### src/rtl/prog_ram_reader_if.sv
// Bundle of the program-RAM read port and the fetched-word valid/ready stream.
// The master side is the reader engine; the slave side is the RAM plus the consumer.
interface prog_ram_reader_if #(
    parameter int ADDR_W = 8,
    parameter int DATA_W = 16
);
    logic              prog_cs_n;
    logic              prog_wd;
    logic [ADDR_W-1:0] prog_addr;
    logic [DATA_W-1:0] prog_dout;
    logic              out_valid;
    logic              out_ready;
    logic [DATA_W-1:0] out_data;
    logic [ADDR_W-1:0] out_addr;

    modport master (
        output prog_cs_n, prog_wd, prog_addr, out_valid, out_data, out_addr,
        input  prog_dout, out_ready
    );

    modport slave (
        input  prog_cs_n, prog_wd, prog_addr, out_valid, out_data, out_addr,
        output prog_dout, out_ready
    );
endinterface

### src/rtl/prog_ram_reader.sv
// Walks the program RAM from a start address, streaming each word out until END or the top address.
// Keeps a count and a 16-bit additive checksum of the accepted words.
module prog_ram_reader #(
    parameter int         ADDR_W      = 8,
    parameter int         DATA_W      = 16,
    parameter int         RD_LAT      = 1,
    parameter logic [3:0] END_OPCODE  = 4'b1100,
    parameter bit         STOP_ON_END = 1'b1
) (
    input  logic              clk,
    input  logic              rst_n,
    input  logic              start_i,
    input  logic              abort_i,
    input  logic [ADDR_W-1:0] start_addr_i,
    output logic              busy_o,
    output logic              done_o,
    output logic [ADDR_W:0]   word_cnt_o,
    output logic [DATA_W-1:0] checksum_o,
    prog_ram_reader_if.master bus
);
    localparam int CNT_W = (RD_LAT > 1) ? $clog2(RD_LAT) : 1;

    typedef enum logic [2:0] {S_IDLE, S_FETCH, S_WAIT, S_HOLD, S_DONE} state_e;

    state_e            state_q;
    logic              cs_n_q;
    logic [ADDR_W-1:0] addr_q;
    logic [CNT_W-1:0]  lat_q;
    logic              valid_q;
    logic [DATA_W-1:0] data_q;
    logic [ADDR_W-1:0] oaddr_q;
    logic              busy_q;
    logic              done_q;
    logic [ADDR_W:0]   cnt_q;
    logic [DATA_W-1:0] sum_q;
    logic              last_d;

    assign last_d = (STOP_ON_END && (data_q[DATA_W-1 -: 4] == END_OPCODE)) || (oaddr_q == '1);

    // WAIT runs RD_LAT cycles; chip select is released for the last one, while the
    // RAM output settles, so the select is low for exactly RD_LAT cycles per word.
    always_ff @(posedge clk or negedge rst_n) begin
        if (!rst_n) begin
            state_q <= S_IDLE;
            cs_n_q  <= 1'b1;
            addr_q  <= '0;
            lat_q   <= '0;
            valid_q <= 1'b0;
            data_q  <= '0;
            oaddr_q <= '0;
            busy_q  <= 1'b0;
            done_q  <= 1'b0;
            cnt_q   <= '0;
            sum_q   <= '0;
        end else begin
            done_q <= 1'b0;
            if (abort_i && state_q != S_IDLE) begin
                state_q <= S_IDLE;
                cs_n_q  <= 1'b1;
                valid_q <= 1'b0;
                busy_q  <= 1'b0;
            end else begin
                case (state_q)
                    S_IDLE: begin
                        if (start_i && !abort_i) begin
                            state_q <= S_FETCH;
                            addr_q  <= start_addr_i;
                            cnt_q   <= '0;
                            sum_q   <= '0;
                            cs_n_q  <= 1'b0;
                            busy_q  <= 1'b1;
                        end
                    end
                    S_FETCH: begin
                        state_q <= S_WAIT;
                        lat_q   <= CNT_W'(RD_LAT - 1);
                        cs_n_q  <= (RD_LAT == 1);
                    end
                    S_WAIT: begin
                        if (lat_q == '0) begin
                            state_q <= S_HOLD;
                            data_q  <= bus.prog_dout;
                            oaddr_q <= addr_q;
                            valid_q <= 1'b1;
                        end else begin
                            lat_q  <= lat_q - 1'b1;
                            cs_n_q <= (lat_q == CNT_W'(1));
                        end
                    end
                    S_HOLD: begin
                        if (bus.out_ready) begin
                            valid_q <= 1'b0;
                            cnt_q   <= cnt_q + 1'b1;
                            sum_q   <= sum_q + data_q;
                            if (last_d) begin
                                state_q <= S_DONE;
                                done_q  <= 1'b1;
                            end else begin
                                state_q <= S_FETCH;
                                addr_q  <= addr_q + 1'b1;
                                cs_n_q  <= 1'b0;
                            end
                        end
                    end
                    S_DONE: begin
                        state_q <= S_IDLE;
                        busy_q  <= 1'b0;
                    end
                    default: state_q <= S_IDLE;
                endcase
            end
        end
    end

    assign bus.prog_cs_n = cs_n_q;
    assign bus.prog_wd   = 1'b0;
    assign bus.prog_addr = addr_q;
    assign bus.out_valid = valid_q;
    assign bus.out_data  = data_q;
    assign bus.out_addr  = oaddr_q;
    assign busy_o        = busy_q;
    assign done_o        = done_q;
    assign word_cnt_o    = cnt_q;
    assign checksum_o    = sum_q;
endmodule

### src/flat_wrapper.sv
// flat-port wrapper written by rule: the top's interface ports become plain ports
module prog_ram_reader_flat 
#(
    parameter int         ADDR_W      = 8,
    parameter int         DATA_W      = 16,
    parameter int         RD_LAT      = 1,
    parameter logic [3:0] END_OPCODE  = 4'b1100,
    parameter bit         STOP_ON_END = 1'b1
)
  (clk, rst_n, start_i, abort_i, start_addr_i, busy_o, done_o, word_cnt_o, checksum_o, bus_prog_cs_n, bus_prog_wd, bus_prog_addr, bus_out_valid, bus_out_data, bus_out_addr, bus_prog_dout, bus_out_ready);
  prog_ram_reader_if #(.ADDR_W(ADDR_W), .DATA_W(DATA_W)) bus_i ();
  input  logic clk;
  input  logic rst_n;
  input  logic start_i;
  input  logic abort_i;
  input  logic [ADDR_W-1:0] start_addr_i;
  output logic busy_o;
  output logic done_o;
  output logic [ADDR_W:0] word_cnt_o;
  output logic [DATA_W-1:0] checksum_o;
  output wire logic [$bits(bus_i.prog_cs_n)-1:0] bus_prog_cs_n;
  output wire logic [$bits(bus_i.prog_wd)-1:0] bus_prog_wd;
  output wire logic [$bits(bus_i.prog_addr)-1:0] bus_prog_addr;
  output wire logic [$bits(bus_i.out_valid)-1:0] bus_out_valid;
  output wire logic [$bits(bus_i.out_data)-1:0] bus_out_data;
  output wire logic [$bits(bus_i.out_addr)-1:0] bus_out_addr;
  input wire logic [$bits(bus_i.prog_dout)-1:0] bus_prog_dout;
  input wire logic [$bits(bus_i.out_ready)-1:0] bus_out_ready;
  assign bus_prog_cs_n = bus_i.prog_cs_n;
  assign bus_prog_wd = bus_i.prog_wd;
  assign bus_prog_addr = bus_i.prog_addr;
  assign bus_out_valid = bus_i.out_valid;
  assign bus_out_data = bus_i.out_data;
  assign bus_out_addr = bus_i.out_addr;
  assign bus_i.prog_dout = bus_prog_dout;
  assign bus_i.out_ready = bus_out_ready;
  prog_ram_reader #(.ADDR_W(ADDR_W), .DATA_W(DATA_W), .RD_LAT(RD_LAT), .END_OPCODE(END_OPCODE), .STOP_ON_END(STOP_ON_END)) u_core (.clk(clk), .rst_n(rst_n), .start_i(start_i), .abort_i(abort_i), .start_addr_i(start_addr_i), .busy_o(busy_o), .done_o(done_o), .word_cnt_o(word_cnt_o), .checksum_o(checksum_o), .bus(bus_i));
endmodule
### config.mk
export PLATFORM = asap7
export DESIGN_NAME = prog_ram_reader_flat
export DESIGN_NICKNAME = d
export VERILOG_FILES = /design/src/rtl/prog_ram_reader_if.sv /design/src/rtl/prog_ram_reader.sv /design/src/flat_wrapper.sv
export SDC_FILE = /design/constraint.sdc
export NUM_CORES = 1
export LEC_CHECK = 0
export BUFFER_PORTS_ARGS = -buffer_cell BUFx4_ASAP7_75t_R
export CAP_MARGIN = 40
export CORE_MARGIN = 1
export CORE_UTILIZATION = 61
export CORNER = TC
export CTS_CLUSTER_SIZE = 30
export DETAILED_ROUTE_END_ITERATION = 16
export HOLD_SLACK_MARGIN = 3.0
export PLACE_DENSITY_LB_ADDON = 0.15
export SLEW_MARGIN = 20
export SYNTH_ARGS = -nofsm -noshare
export SYNTH_HDL_FRONTEND = slang
export SYNTH_SLANG_ARGS = --single-unit
### constraint.sdc
# times in ps, capacitances in fF
create_clock -name clk -period 740 [get_ports clk]
set_clock_uncertainty 20 [all_clocks]
set_input_delay 37 -clock clk [delete_from_list [all_inputs] [get_ports clk]]
set_output_delay 37 -clock clk [all_outputs]
set_load 5 [all_outputs]
# [Yosys cells after proc, flatten, opt, wreduce, memory -nomap -nowiden]
# Cells that the tools add are included.
[op_classes] add_sub_neg=4 bitwise_logic=2 reduce_logical=19 mux=35 n_eq_ne=14
[op_table] operator="two-way mux 16 bit" count=2
[op_table] operator="case mux 16 bit (2 select lines)" count=1
[op_table] operator="two-way mux 8 bit" count=3
[op_table] operator="two-way mux 9 bit" count=2
[op_table] operator="case mux 9 bit (2 select lines)" count=1
[op_table] operator="adder 16 bit" count=1
[op_table] operator="case mux 8 bit (2 select lines)" count=1
[op_table] operator="two-way mux 1 bit" count=15
[op_table] operator="two-way mux 3 bit" count=5
[op_table] operator="case mux 3 bit (4 select lines)" count=1
[op_table] operator="AND reduction 5 bit" count=2
[op_table] operator="adder 9 x 1 -> 9 bit (second input constant)" count=1
[op_table] operator="AND reduction 3 bit" count=3
[op_table] operator="nonzero test 3 bit" count=3
[op_table] operator="adder 8 x 1 -> 8 bit (second input constant)" count=1
[op_table] operator="== test 8 bit (second input constant)" count=1
[op_table] operator="== test 3 x 2 -> 1 bit (second input constant)" count=2
[op_table] operator="!= test 3 x 1 -> 1 bit (second input constant)" count=2
[op_table] operator="!= test 3 bit (second input constant)" count=2
[op_table] operator="case mux 1 bit (2 select lines)" count=3
[op_table] operator="nonzero test 5 bit" count=1
[op_table] operator="== test 4 bit (second input constant)" count=1
[op_table] operator="!= test 2 bit (second input constant)" count=2
[op_table] operator="case mux 1 bit (4 select lines)" count=1
[op_table] operator="other kinds (13)" count=17
[totals] reg_bits=65 inputBits=29 output_inout_bits=62 elab_cells=85

# [Logic depth before layout (Yosys ltp)]
# Gate-level depths: netlist (run 1).
[depth] depth_word=6 depth_mapped=9 ltp_nobuf=9

# [Worst setup path before layout (run 1)]
# No wires, ideal clock.
[synth_timing] path_type="reg2reg" start="reg u_core.sum_q[1] (netlist: u_core.checksum_o[1])" end="reg u_core.sum_q[12] (netlist: u_core.checksum_o[12])" setup_slack_ps=338.2 synth_period_minus_slack_ps=401.8 setup_ps=27.4 path_buffers=0 required_ps=692.6 t_arrival_ps=354.4 stages_incl_launch_ff=10 path_cell_list="DFFASRHQNx1 > INVx1 > FAx1 > MAJx2 > OA211x2 > OR4x1 > AO21x1 > AND3x1 > OR3x1 > AOI22x1"
[synth_via] elab_chain_len=3
[synth_lines] item="from (decl)" line_no="prog_ram_reader.sv:35" rtl="logic [DATA_W-1:0] sum_q;"
[synth_lines] item="from (signal assigned)" line_no="prog_ram_reader.sv:94" rtl="sum_q <= sum_q + data_q;"
[synth_lines] item="adder 16 bit" line_no="prog_ram_reader.sv:94"
[synth_lines] item="two-way mux 16 bit" line_no="prog_ram_reader.sv:91" rtl="if (bus.out_ready) begin"
[synth_lines] item="case mux 16 bit (2 select lines)" line_no="prog_ram_reader.sv:63" rtl="case (state_q)"
# Every way passes these cells. The select of a mux whose other input is x is not followed.
# A chain may end at the register's enable or synchronous reset.

# [Worst setup path in the final report (run 1)]
[layout_timing] start="reg u_core.state_q[2]" end="reg u_core.cnt_q[8] (netlist: u_core.word_cnt_o[8])"
[layout_via] elab_chain_len=4 elab_cells_between_ends=10 cone_classes="eq/ne: 3; mux: 1; bitwise: 1; reduce/logical: 5"
[layout_lines] item="from (decl)" line_no="prog_ram_reader.sv:25" rtl="state_e state_q;"
[layout_lines] item="from (signal assigned)" line_no="prog_ram_reader.sv:44" rtl="state_q <= S_IDLE;"
[layout_lines] item="from (signal assigned)" line_no="prog_ram_reader.sv:58" rtl="state_q <= S_IDLE;"
[layout_lines] item="from (signal assigned)" line_no="prog_ram_reader.sv:66" rtl="state_q <= S_FETCH;"
[layout_lines] item="branches (longest 4 deep; another with AND reduction 4 bit)"
[layout_lines] item="to (signal assigned)" line_no="prog_ram_reader.sv:93" rtl="cnt_q <= cnt_q + 1'b1;"
[layout_lines] item="to (decl)" line_no="prog_ram_reader.sv:34" rtl="logic [ADDR_W:0] cnt_q;"
# Several ways; the timed one is not identified.

==> metrics.csv, run 1 <==
metric,value,unit
DRT iter0 DRCs,116,
startpoint class of the critical path,flop,
Remaining DRCs,0,
I/O Buffers,89,
post-synthesis sequential element count,64,
pre-CTS setup slack,270.2,ps
Final Core Density,81.67,%
Crit. End Element,flop,
Avg WL per Cell,1.899,microns
period utilization,65.84,%
synth unique cells,41,
"Cell Count, Final, Fillers Out",726,
Initial Util,63.50,%
CP arrival,513,ps
Max Cap Violations,0,
Root Buffer,BUFx2,
Tmin final,487.2,ps
ys flop type,DFFASRHQNx1,
total power,0.0006358,W
Leak,63.04,nW
setup_tns,0,ps
worst slew pin tran,198.9,ps
dpl cells,666,
Final WS setup,252.8,ps
post-synthesis sequential area ratio,39.35,%
standard-cell rows,36,
CTS sink cnt,64,
CP Max Fanout,19,
GPL Wtd Cong,0.5434,
CTS tree,built,
peak supply drop,0.003199,V
RSZ-0062 raised after global routing,no,
Final Max Tran Viols,0,
largest net degree at the start of global routing,52,
Fillers,464,
post-route ant nets,0,
area share of the largest cell type after synthesis,39.35,%
H-tree depth,3,
global-route wire length before repair,2.178,mm
clock-pin slew on the worst setup and hold paths,36,ps
CP Class,reg2reg,
"area leader, netlist",DFFASRHQNx1,
Ys Warns,1,
via count,5029,
synth top area cells,"DFFASRHQNx1, AO21x1, INVx1, AND2x2, AND3x1",
post-CTS setup buffers,0,
status,finished clean,
clock buffer depth,2,
Skew-Pair Late Insertion Delay,66,ps
count of final setup violators,0,
share of post-route cells with drive strength above 1,39.30,%
slew margin rel.,37.85,%
synthesized instance count,463,
worst min path class,in2reg,
Layout area overhead,28.61,%
final WL,1.379,mm
gr usage total,11.37,%
die height,12.05,microns
Max Clk Rate,2052,MHz
# nets final,680,
detailed placer's ending HPWL,957.6,microns
top-count cell post-synth,INVx1,
die width,12.05,microns
I/O Pins,91,
final hold violation count,0,
Pwr Density,8018,nW/um^2
1st-pass router iterations,4,
WP data required,766,ps
Ant. Diodes,0,
"Async S/R FF share, synth",100.0,%
die area,145.3,sq um
Post-synth top cells,"INVx1, DFFASRHQNx1, AO21x1",
Core ar.,97.10,sq um
GRT overflow,0,
Via density,6.927,
syn_area_per_cell,0.1332,sq um
post-synthesis cell area,61.66,sq um
CTS buffer count,9,
number of global-route vias before repair,4558,
==> metrics by stage <==
stage / hold slack [ps] / area, sq um
CTS: 3.487 / 77.71
finish: 6.664 / 79.30
floorplan: -9.668 / 64.41
detailed placement: 46.57 / 73.95
global placement: 45.42 / 73.95
global route: 3.259 / 79.30
==> routing by layer <==
metal	part of all wire (%)	vias up	wire length [microns]	track usage (%)
M1	-	1868	-	-
M2	33	2686	451	24.80
M3	52	402	713	24.13
M4	12	73	160	3.503
M5	3.9	0	54	2.890
M6	0	0	0	0
M7	0	-	0	0
==> registers in the layout, indices dropped and copies added, names as in the netlist <==
register              flops
u_core.state_q            3
u_core.busy_o             1
u_core.bus.prog_cs_n      1
u_core.word_cnt_o         9
u_core.bus.out_data      16
u_core.bus.out_addr       8
u_core.bus.prog_addr      8
u_core.checksum_o        16
u_core.done_o             1
u_core.bus.out_valid      1
==> path summary, 6_finish.rpt <==
check / depth (start not counted) / from / endpoint / slack, ps
max: 7 / u_core.state_q[2] / u_core.word_cnt_o[8] / 253
min: 4 / bus_prog_dout[6] / u_core.bus.out_data[6] / 7
max reg2reg: 7 / u_core.state_q[2] / u_core.word_cnt_o[8] / 253
min reg2reg: 1 / u_core.checksum_o[1] / u_core.checksum_o[1] / 46
max in group asynchronous: 9 / rst_n / u_core.word_cnt_o[4] / 566
min in group asynchronous: 6 / rst_n / u_core.bus.prog_cs_n / 22
==> timing repair <==
action / 4_1_cts / 5_1_grt
endpoints found under the hold margin: 91 / 9
hold buffers: 32 / 9
resized for setup: 0 / 0
==> layout make-up <==
class | instances | area (sq um) | area share, %
clock buffers | 13 | 1.283 | 1.618
clock inverters | 2 | 0.1458 | 0.1839
inverters | 69 | 3.018 | 3.806
multi-input cells | 307 | 32.64 | 41.17
flip-flops and latches | 64 | 24.26 | 30.59
well taps | 72 | 2.100 | 2.648
tie cells | 65 | 2.843 | 3.585
repair buffers | 134 | 13.01 | 16.40
==> cells in the final DEF (no fill, tap or decap), drive strengths merged, types with 7 or more instances in the layout <==
master / count
TIEHI: 64
AND2: 32
NOR2: 19
AND3: 28
OR4: 7
AND4: 8
NAND2: 27
OR2: 8
XOR2: 10
BUF: 147
OAI21: 16
INV: 71
OR3: 13
XNOR2: 16
OA211: 10
OA21: 19
DFFASRHQN: 64
AO21: 51
==> critical path, stage by stage, from the launching register on <==
cell	delay (ps)
DFFASRHQNx1	112
NAND2x1	22
OR4x1	108
AO21x1	55
OR4x1	56
OR4x1	51
XNOR2x1	17
AND2x4	21
==> cells by family (layout without fill, tap and decap cells) <==
logic type,count (synthesis),in the layout,synth area share (%)
xor gates and xnor gates,26,26,6.786
and+or+nand+nor,146,146,21.57
buffers and inverters,90,218,7.567
AOI/OAI and AO/OA,128,128,22.98
other,2,65,0.1419
DFF,64,64,39.35
adders and majority gates,7,7,1.608
==> where the power goes <==
part / internal (W) / leakage [nW] / total (W) / switching, W
Sequential: 0.000142 / 10.3 / 0.000196 / 0.0000541
Clock: 0.0000292 / 1.62 / 0.0000660 / 0.0000369
Combinational: 0.000177 / 51.1 / 0.000374 / 0.000196
Total: 0.000348 / 63.0 / 0.000636 / 0.000287
Note: power is estimated with default switching activity, not from simulation.
==> inputs of run 2 (changes only) <==
- ABC_AREA: unset -> 1
- CORE_UTILIZATION: 61 -> 52
- clock period: 740 -> 420 ps (I/O delays scaled with it)
==> run 2 against run 1 <==
Clock power rose by 120%. Power rose by 130%. Critical endpoint is now u_core.bus.prog_addr[6]. Critical path type unchanged. Worst hold slack improved by 2.4 ps. Core utilization fell by 10 points. Highest routed layer unchanged. Via count fell by 0.26%. Synthesized cell count rose by 8.9%. First-iteration DRC count fell by 28%. Maximum frequency rose by 30%. Largest power group unchanged.
==> metrics.csv, run 2 <==
metric,value,unit,change
share of post-route cells with drive strength above 1,33.11,%,-6.2 points
"Async S/R FF share, synth",100.0,%,unchanged
synth unique cells,37,,-9.8%
number of global-route vias before repair,4944,,+8.5%
post-route ant nets,0,,unchanged
gr usage total,9.872,%,-1.5 points
CTS tree,built,,
Core ar.,119.6,sq um,+23%
CTS sink cnt,64,,unchanged
startpoint class of the critical path,flop,,
die width,13.13,microns,+8.9%
Ant. Diodes,0,,unchanged
peak supply drop,0.01196,V,+270%
gr busiest metal,M3,,
crit path cell chain,INVx3 > OR5x1 > NAND2x2 > NAND2x2 > INVx5 > OAI21x1 > BUFx2 > OAI21x1,,
Root Buffer,BUFx4,,
Leak,64.80,nW,+2.8%
setup_tns,0,ps,unchanged
post-CTS setup buffers,0,,unchanged
I/O Buffers,89,,unchanged
die height,13.13,microns,+8.9%
top-count cell post-synth,INVx1,,
1st-pass router iterations,3,,-1
Tmin final,374.0,ps,-113.3 ps
detailed placer's ending HPWL,997.3,microns,+4.1%
Layout area overhead,32.24,%,
Fillers,653,,+41%
global-route wire length before repair,2.252,mm,+3.4%
die area,172.3,sq um,+19%
clock-pin slew on the worst setup and hold paths,22,ps,-14 ps
M3 Use GR,20.95,%,-3.2 points
ys flop type,DFFASRHQNx1,,
post-synthesis sequential element count,64,,unchanged
GRT overflow,0,,unchanged
Max Cap Violations,0,,unchanged
status,finished clean,,
clock buffer depth,2,,unchanged
"most common cell after layout, fill and taps aside",BUFx4,,
GRT M2 Usage,20.43,%,-4.4 points
WP data required,446,ps,-320 ps
CTS buffer count,9,,unchanged
"area leader, netlist",DFFASRHQNx1,,
via count,5016,,-0.26%
# hold bufs at CTS,76,,+140%
Avg WL per Cell,1.646,microns,-13%
syn_area_per_cell,0.1278,sq um,-4.1%
synth top area cells,"DFFASRHQNx1, NOR2x1, OAI21x1, NAND2x1, INVx1",,
post-synthesis cell area,64.40,sq um,+4.4%
RSZ-0062 raised after global routing,no,,
CP Class,reg2reg,,
max incr delay on CP,91,ps,-21 ps
Ys Warns,1,,unchanged
Skew-Pair Late Insertion Delay,64,ps,-2 ps
# nets final,762,,+12%
I/O Pins,91,,unchanged
GPL Wtd Cong,0.5249,,-3.4%
largest net degree at the start of global routing,64,,+23%
Via density,6.140,,-11%
Critical path buffers and inverters,3,,+3
Remaining DRCs,0,,unchanged
CP Max Fanout,10,,-9
Final Max Tran Viols,0,,unchanged
post-synthesis sequential area ratio,37.67,%,-1.7 points
DRT iter0 DRCs,84,,-28%
final WL,1.345,mm,-2.5%
final hold violation count,0,,unchanged
Max Clk Rate,2674,MHz,+30%
synthesized instance count,504,,+8.9%
count of final setup violators,0,,unchanged
CP arrival,400,ps,-113 ps
H-tree depth,3,,unchanged
M4 Use GR,2.215,%,-1.3 points
CP max stage cell,DFFASRHQNx1,,
Final Core Density,71.23,%,-10 points
Crit. End Element,flop,,
standard-cell rows,40,,+11%
total power,0.001455,W,+130%
area share of the largest cell type after synthesis,37.67,%,-1.7 points
worst min path class,in2reg,,
Initial Util,53.87,%,-9.6 points
Crit path max-delay family,simple AND/OR/NAND/NOR gates,,
Pwr Density,17080,nW/um^2,+110%
period utilization,89.04,%,+23 points
worst slew pin tran,152.5,ps,-46.38 ps
slew margin rel.,52.35,%,+14 points
Post-synth top cells,"INVx1, NOR2x1, DFFASRHQNx1",,
most frequent cells in the layout,"BUFx4, INVx1, BUFx2",,
[run 2: cell types whose count changed after synthesis, moves of 8 or more]
cell	previous run	this run
XOR2x2	10	19
AND2x2	31	13
NAND2x1	27	53
OA211x2	10	0
NOR2x1	19	72
OA21x2	19	7
BUFx2	18	10
INVx1	69	90
OAI21x1	16	48
AOI21x1	3	24
XNOR2x2	15	5
AND3x1	28	7
[run 2: path summary, 6_finish.rpt]
| check | from | endpoint | slack, ps | cells past startpoint |
|---|---|---|---|---|
| max in group asynchronous | rst_n | u_core.bus.prog_addr[4] | 309 | 6 |
| min reg2reg | u_core.word_cnt_o[3] | u_core.word_cnt_o[3] | 39 | 1 |
| max reg2reg | u_core.state_q[2] | u_core.bus.prog_addr[6] | 46 | 8 |
| max | u_core.state_q[2] | u_core.bus.prog_addr[6] | 46 | 8 |
| min | bus_out_ready | u_core.state_q[0] | 9 | 5 |
| min in group asynchronous | rst_n | u_core.bus.prog_cs_n | 11 | 6 |
[run 2: worst reg2reg max path, stage delays in order, from the launching register on]
cell	delay, ps
DFFASRHQNx1	91
INVx3	17
OR5x1	71
NAND2x2	53
NAND2x2	35
INVx5	23
OAI21x1	14
BUFx2	21
OAI21x1	11
[run 2: area by class of cell]
| class | instances | area, sq um | area share (%) |
|---|---|---|---|
| Clock inverter | 3 | 0.2479 | 0.2910 |
| Tap cell | 80 | 2.333 | 2.739 |
| Multi-Input combinational cell | 328 | 34.41 | 40.40 |
| Inverter | 95 | 4.330 | 5.085 |
| Clock buffer | 13 | 1.677 | 1.969 |
| Sequential cell | 64 | 24.26 | 28.49 |
| Timing Repair Buffer | 169 | 15.06 | 17.69 |
| Tie cell | 65 | 2.843 | 3.338 |
[run 2: per-stage QoR]
step | std cells | setup WS, ps | hold slack [ps] | cell area [sq um]
detailed placement | 724 | 59.27 | 33.41 | 77.52
floorplan | 567 | 89.59 | -25.67 | 67.16
global placement | 724 | 67.56 | 33.23 | 77.52
CTS | 816 | 49.20 | 4.969 | 85.09
global route | 817 | 32.33 | 5.758 | 85.16
finish | 817 | 46.02 | 9.047 | 85.16
[run 2: per-layer routing]
| layer | share of wire, % | wire length [microns] |
|---|---|---|
| M2 | 35 | 475 |
| M4 | 7.4 | 99 |
| M5 | 4.9 | 66 |
| M6 | 0 | 0 |
| M7 | 0 | 0 |
| M3 | 52 | 703 |
[run 2: kinds of logic (layout without fill, tap and decap cells)]
group | count (synthesis) | after routing | synth area share, %
other | 2 | 65 | 0.1358
buffers and inverters | 110 | 280 | 8.762
AND/OR/NAND/NOR | 167 | 167 | 24.32
XOR/XNOR | 24 | 24 | 5.977
flip-flops | 64 | 64 | 37.67
adder cells (fa/ha/maj) | 1 | 1 | 0.3170
AO/OA/AOI/OAI | 136 | 136 | 22.82
[run 2: report_power, final]
part	switching [W]	internal (W)
clock network	0.0000687	0.0000771
registers	0.000108	0.000272
logic	0.000519	0.000410
total	0.000696	0.000759
==> inputs of run 3 (changes only) <==
- clock period: 420 -> 320 ps (I/O delays scaled with it)
==> run 3 against run 2 <==
Worst setup slack got worse by 36 ps. First-iteration DRC count down 42%. Clock-buffer cell count down 1. Design area increased by 3.4%. Critical endpoint unchanged.
==> metrics.csv, run 3 (same netlist as run 2, synthesis figures left out) <==
metric,value,unit,change
Pwr Density,22290,nW/um^2,+31%
crit path cell chain,BUFx3 > INVx3 > OR5x1 > NAND2x2 > NAND2x2 > INVx5 > OAI21x1 > BUFx2 > OAI21x1,,
FF-to-FF path depth,9,,+1
Layout area overhead,36.77,%,
detailed placer's ending HPWL,1.070,mm,+7.3%
Ant. Diodes,0,,unchanged
Top Layer Used,M5,,
max incr delay on CP,62,ps,-29 ps
Leak,69.52,nW,+7.3%
Max Clk Rate,3230,MHz,+21%
Final WS setup,10.42,ps,-35.60 ps
"most common cell after layout, fill and taps aside",BUFx4,,
Remaining DRCs,0,,unchanged
Crit. End Element,flop,,
Final Core Density,73.67,%,+2.4 points
H-tree depth,3,,unchanged
die height,13.13,microns,unchanged
global-route wire length before repair,2.347,mm,+4.2%
worst slew pin tran,84.99,ps,-67.50 ps
status,finished clean,,
I/O Pins,91,,unchanged
Fillers,680,,+4.1%
CP Class,reg2reg,,
Worst R2R Setup Slack,10,ps,-36 ps
die area,172.3,sq um,unchanged
RSZ-0062 raised after global routing,no,,
worst min path class,in2reg,,
Reg-to-Reg Start,u_core.state_q[2],,
CP max stage cell,DFFASRHQNx1,,
Max Cap Violations,0,,unchanged
via count,5166,,+3.0%
1st-pass router iterations,3,,unchanged
final hold violation count,0,,unchanged
slew margin rel.,73.44,%,+21 points
count of final setup violators,0,,unchanged
die width,13.13,microns,unchanged
Via density,6.099,,-0.66%
pre-CTS setup slack,7.209,ps,-52.06 ps
Hold Crit Depth,4,,-1
Avg WL per Cell,1.658,microns,+0.69%
peak supply drop,0.01402,V,+17%
I/O Buffers,89,,unchanged
CTS sink cnt,64,,unchanged
CTS buffer count,9,,unchanged
period utilization,96.74,%,+7.7 points
share of post-route cells with drive strength above 1,36.11,%,+3.0 points
# nets final,792,,+3.9%
Initial Util,53.87,%,unchanged
standard-cell rows,40,,unchanged
reg2reg end,u_core.bus.prog_addr[6],,
number of global-route vias before repair,5117,,+3.5%
wire length on M3,754,microns,+7.3%
Tmin final,309.6,ps,-64.40 ps
GPL Wtd Cong,0.5211,,-0.72%
Root Buffer,BUFx4,,
post-route ant nets,0,,unchanged
Skew-Pair Late Insertion Delay,63,ps,about the same
clock buffer depth,2,,unchanged
Hold Crit Start,start_i,,
CP arrival,334,ps,-65 ps
CP Max Fanout,9,,-1
most frequent cells in the layout,"BUFx4, INVx1, BUFx2",,
M4 routed WL,113,microns,+14%
Final Max Tran Viols,0,,unchanged
GRT overflow,0,,unchanged
clock-pin slew on the worst setup and hold paths,23,ps,about the same
largest net degree at the start of global routing,52,,-19%
DRT iter0 DRCs,49,,-42%
setup_tns,0,ps,unchanged
final WL,1.404,mm,+4.4%
CTS tree,built,,
startpoint class of the critical path,flop,,
Hold EP,u_core.busy_o,,
gr usage total,10.24,%,+0.37 points
Core ar.,119.6,sq um,unchanged
M2 WL,484,microns,+1.9%
WP data required,345,ps,-101 ps
==> run 3: area by class of cell <==
| type | count | area, sq um | share of cell area [%] |
|---|---|---|---|
| Multi-Input combinational cell | 328 | 34.41 | 39.07 |
| Sequential cell | 64 | 24.26 | 27.55 |
| Timing Repair Buffer | 199 | 18.08 | 20.53 |
| Inverter | 95 | 4.374 | 4.966 |
| Tie cell | 65 | 2.843 | 3.228 |
| Tap cell | 80 | 2.333 | 2.649 |
| Clock buffer | 12 | 1.473 | 1.672 |
| Clock inverter | 4 | 0.3062 | 0.3476 |
==> run 3: what timing repair did <==
action | CTS | global route
hold buffers | 78 | 1
setup buffers | 0 | 1
endpoints found under the hold margin | 86 | 5
resized for setup | 0 | 1
setup endpoints to repair | 0 | 2
==> run 3: worst max-delay path: cells and delay by family (launching register included) <==
family                 cells  cell delay [ps]
flip-flops                 1               62
AO/OA/AOI/OAI              2               24
AND/OR/NAND/NOR            3              101
buffers and inverters      4               80
==> run 3: stage by stage <==
step / hold WS, ps / instances / power (W) / instance area (sq um)
2_1_floorplan: -30.67 / 567 / 0.001418 / 67.18
3_5_place_dp: 26.94 / 749 / 0.001731 / 79.80
5_1_grt: 4.303 / 847 / 0.002041 / 88.08
4_1_cts: 6.631 / 843 / 0.001965 / 87.26
3_3_place_gp: 25.77 / 749 / 0.001713 / 79.80
6_report: 8.363 / 847 / 0.001964 / 88.08
==> run 3: power breakdown <==
part | internal, W | switching [W]
clock | 0.0000894 | 0.0000910
sequential | 0.000357 | 0.000113
combinational | 0.000586 | 0.000727
==> run 3: worst max path at each step <==
stage                      startpoint                 endpoint  cells after the start
global placement    u_core.state_q[0]     u_core.bus.prog_cs_n                      8
floorplan           u_core.state_q[1]     u_core.bus.prog_cs_n                      8
global route        u_core.state_q[2]  u_core.bus.prog_addr[6]                      9
finish              u_core.state_q[2]  u_core.bus.prog_addr[6]                      9
detailed placement  u_core.state_q[0]     u_core.bus.prog_cs_n                      8
CTS                 u_core.state_q[0]     u_core.bus.prog_cs_n                      8
==> run 3: layer usage <==
layer	global-route usage, %	vias up
M6	0	0
M4	2.260	63
M3	22.72	269
M7	0	-
M1	-	2033
M2	21.00	2801
M5	3.611	0
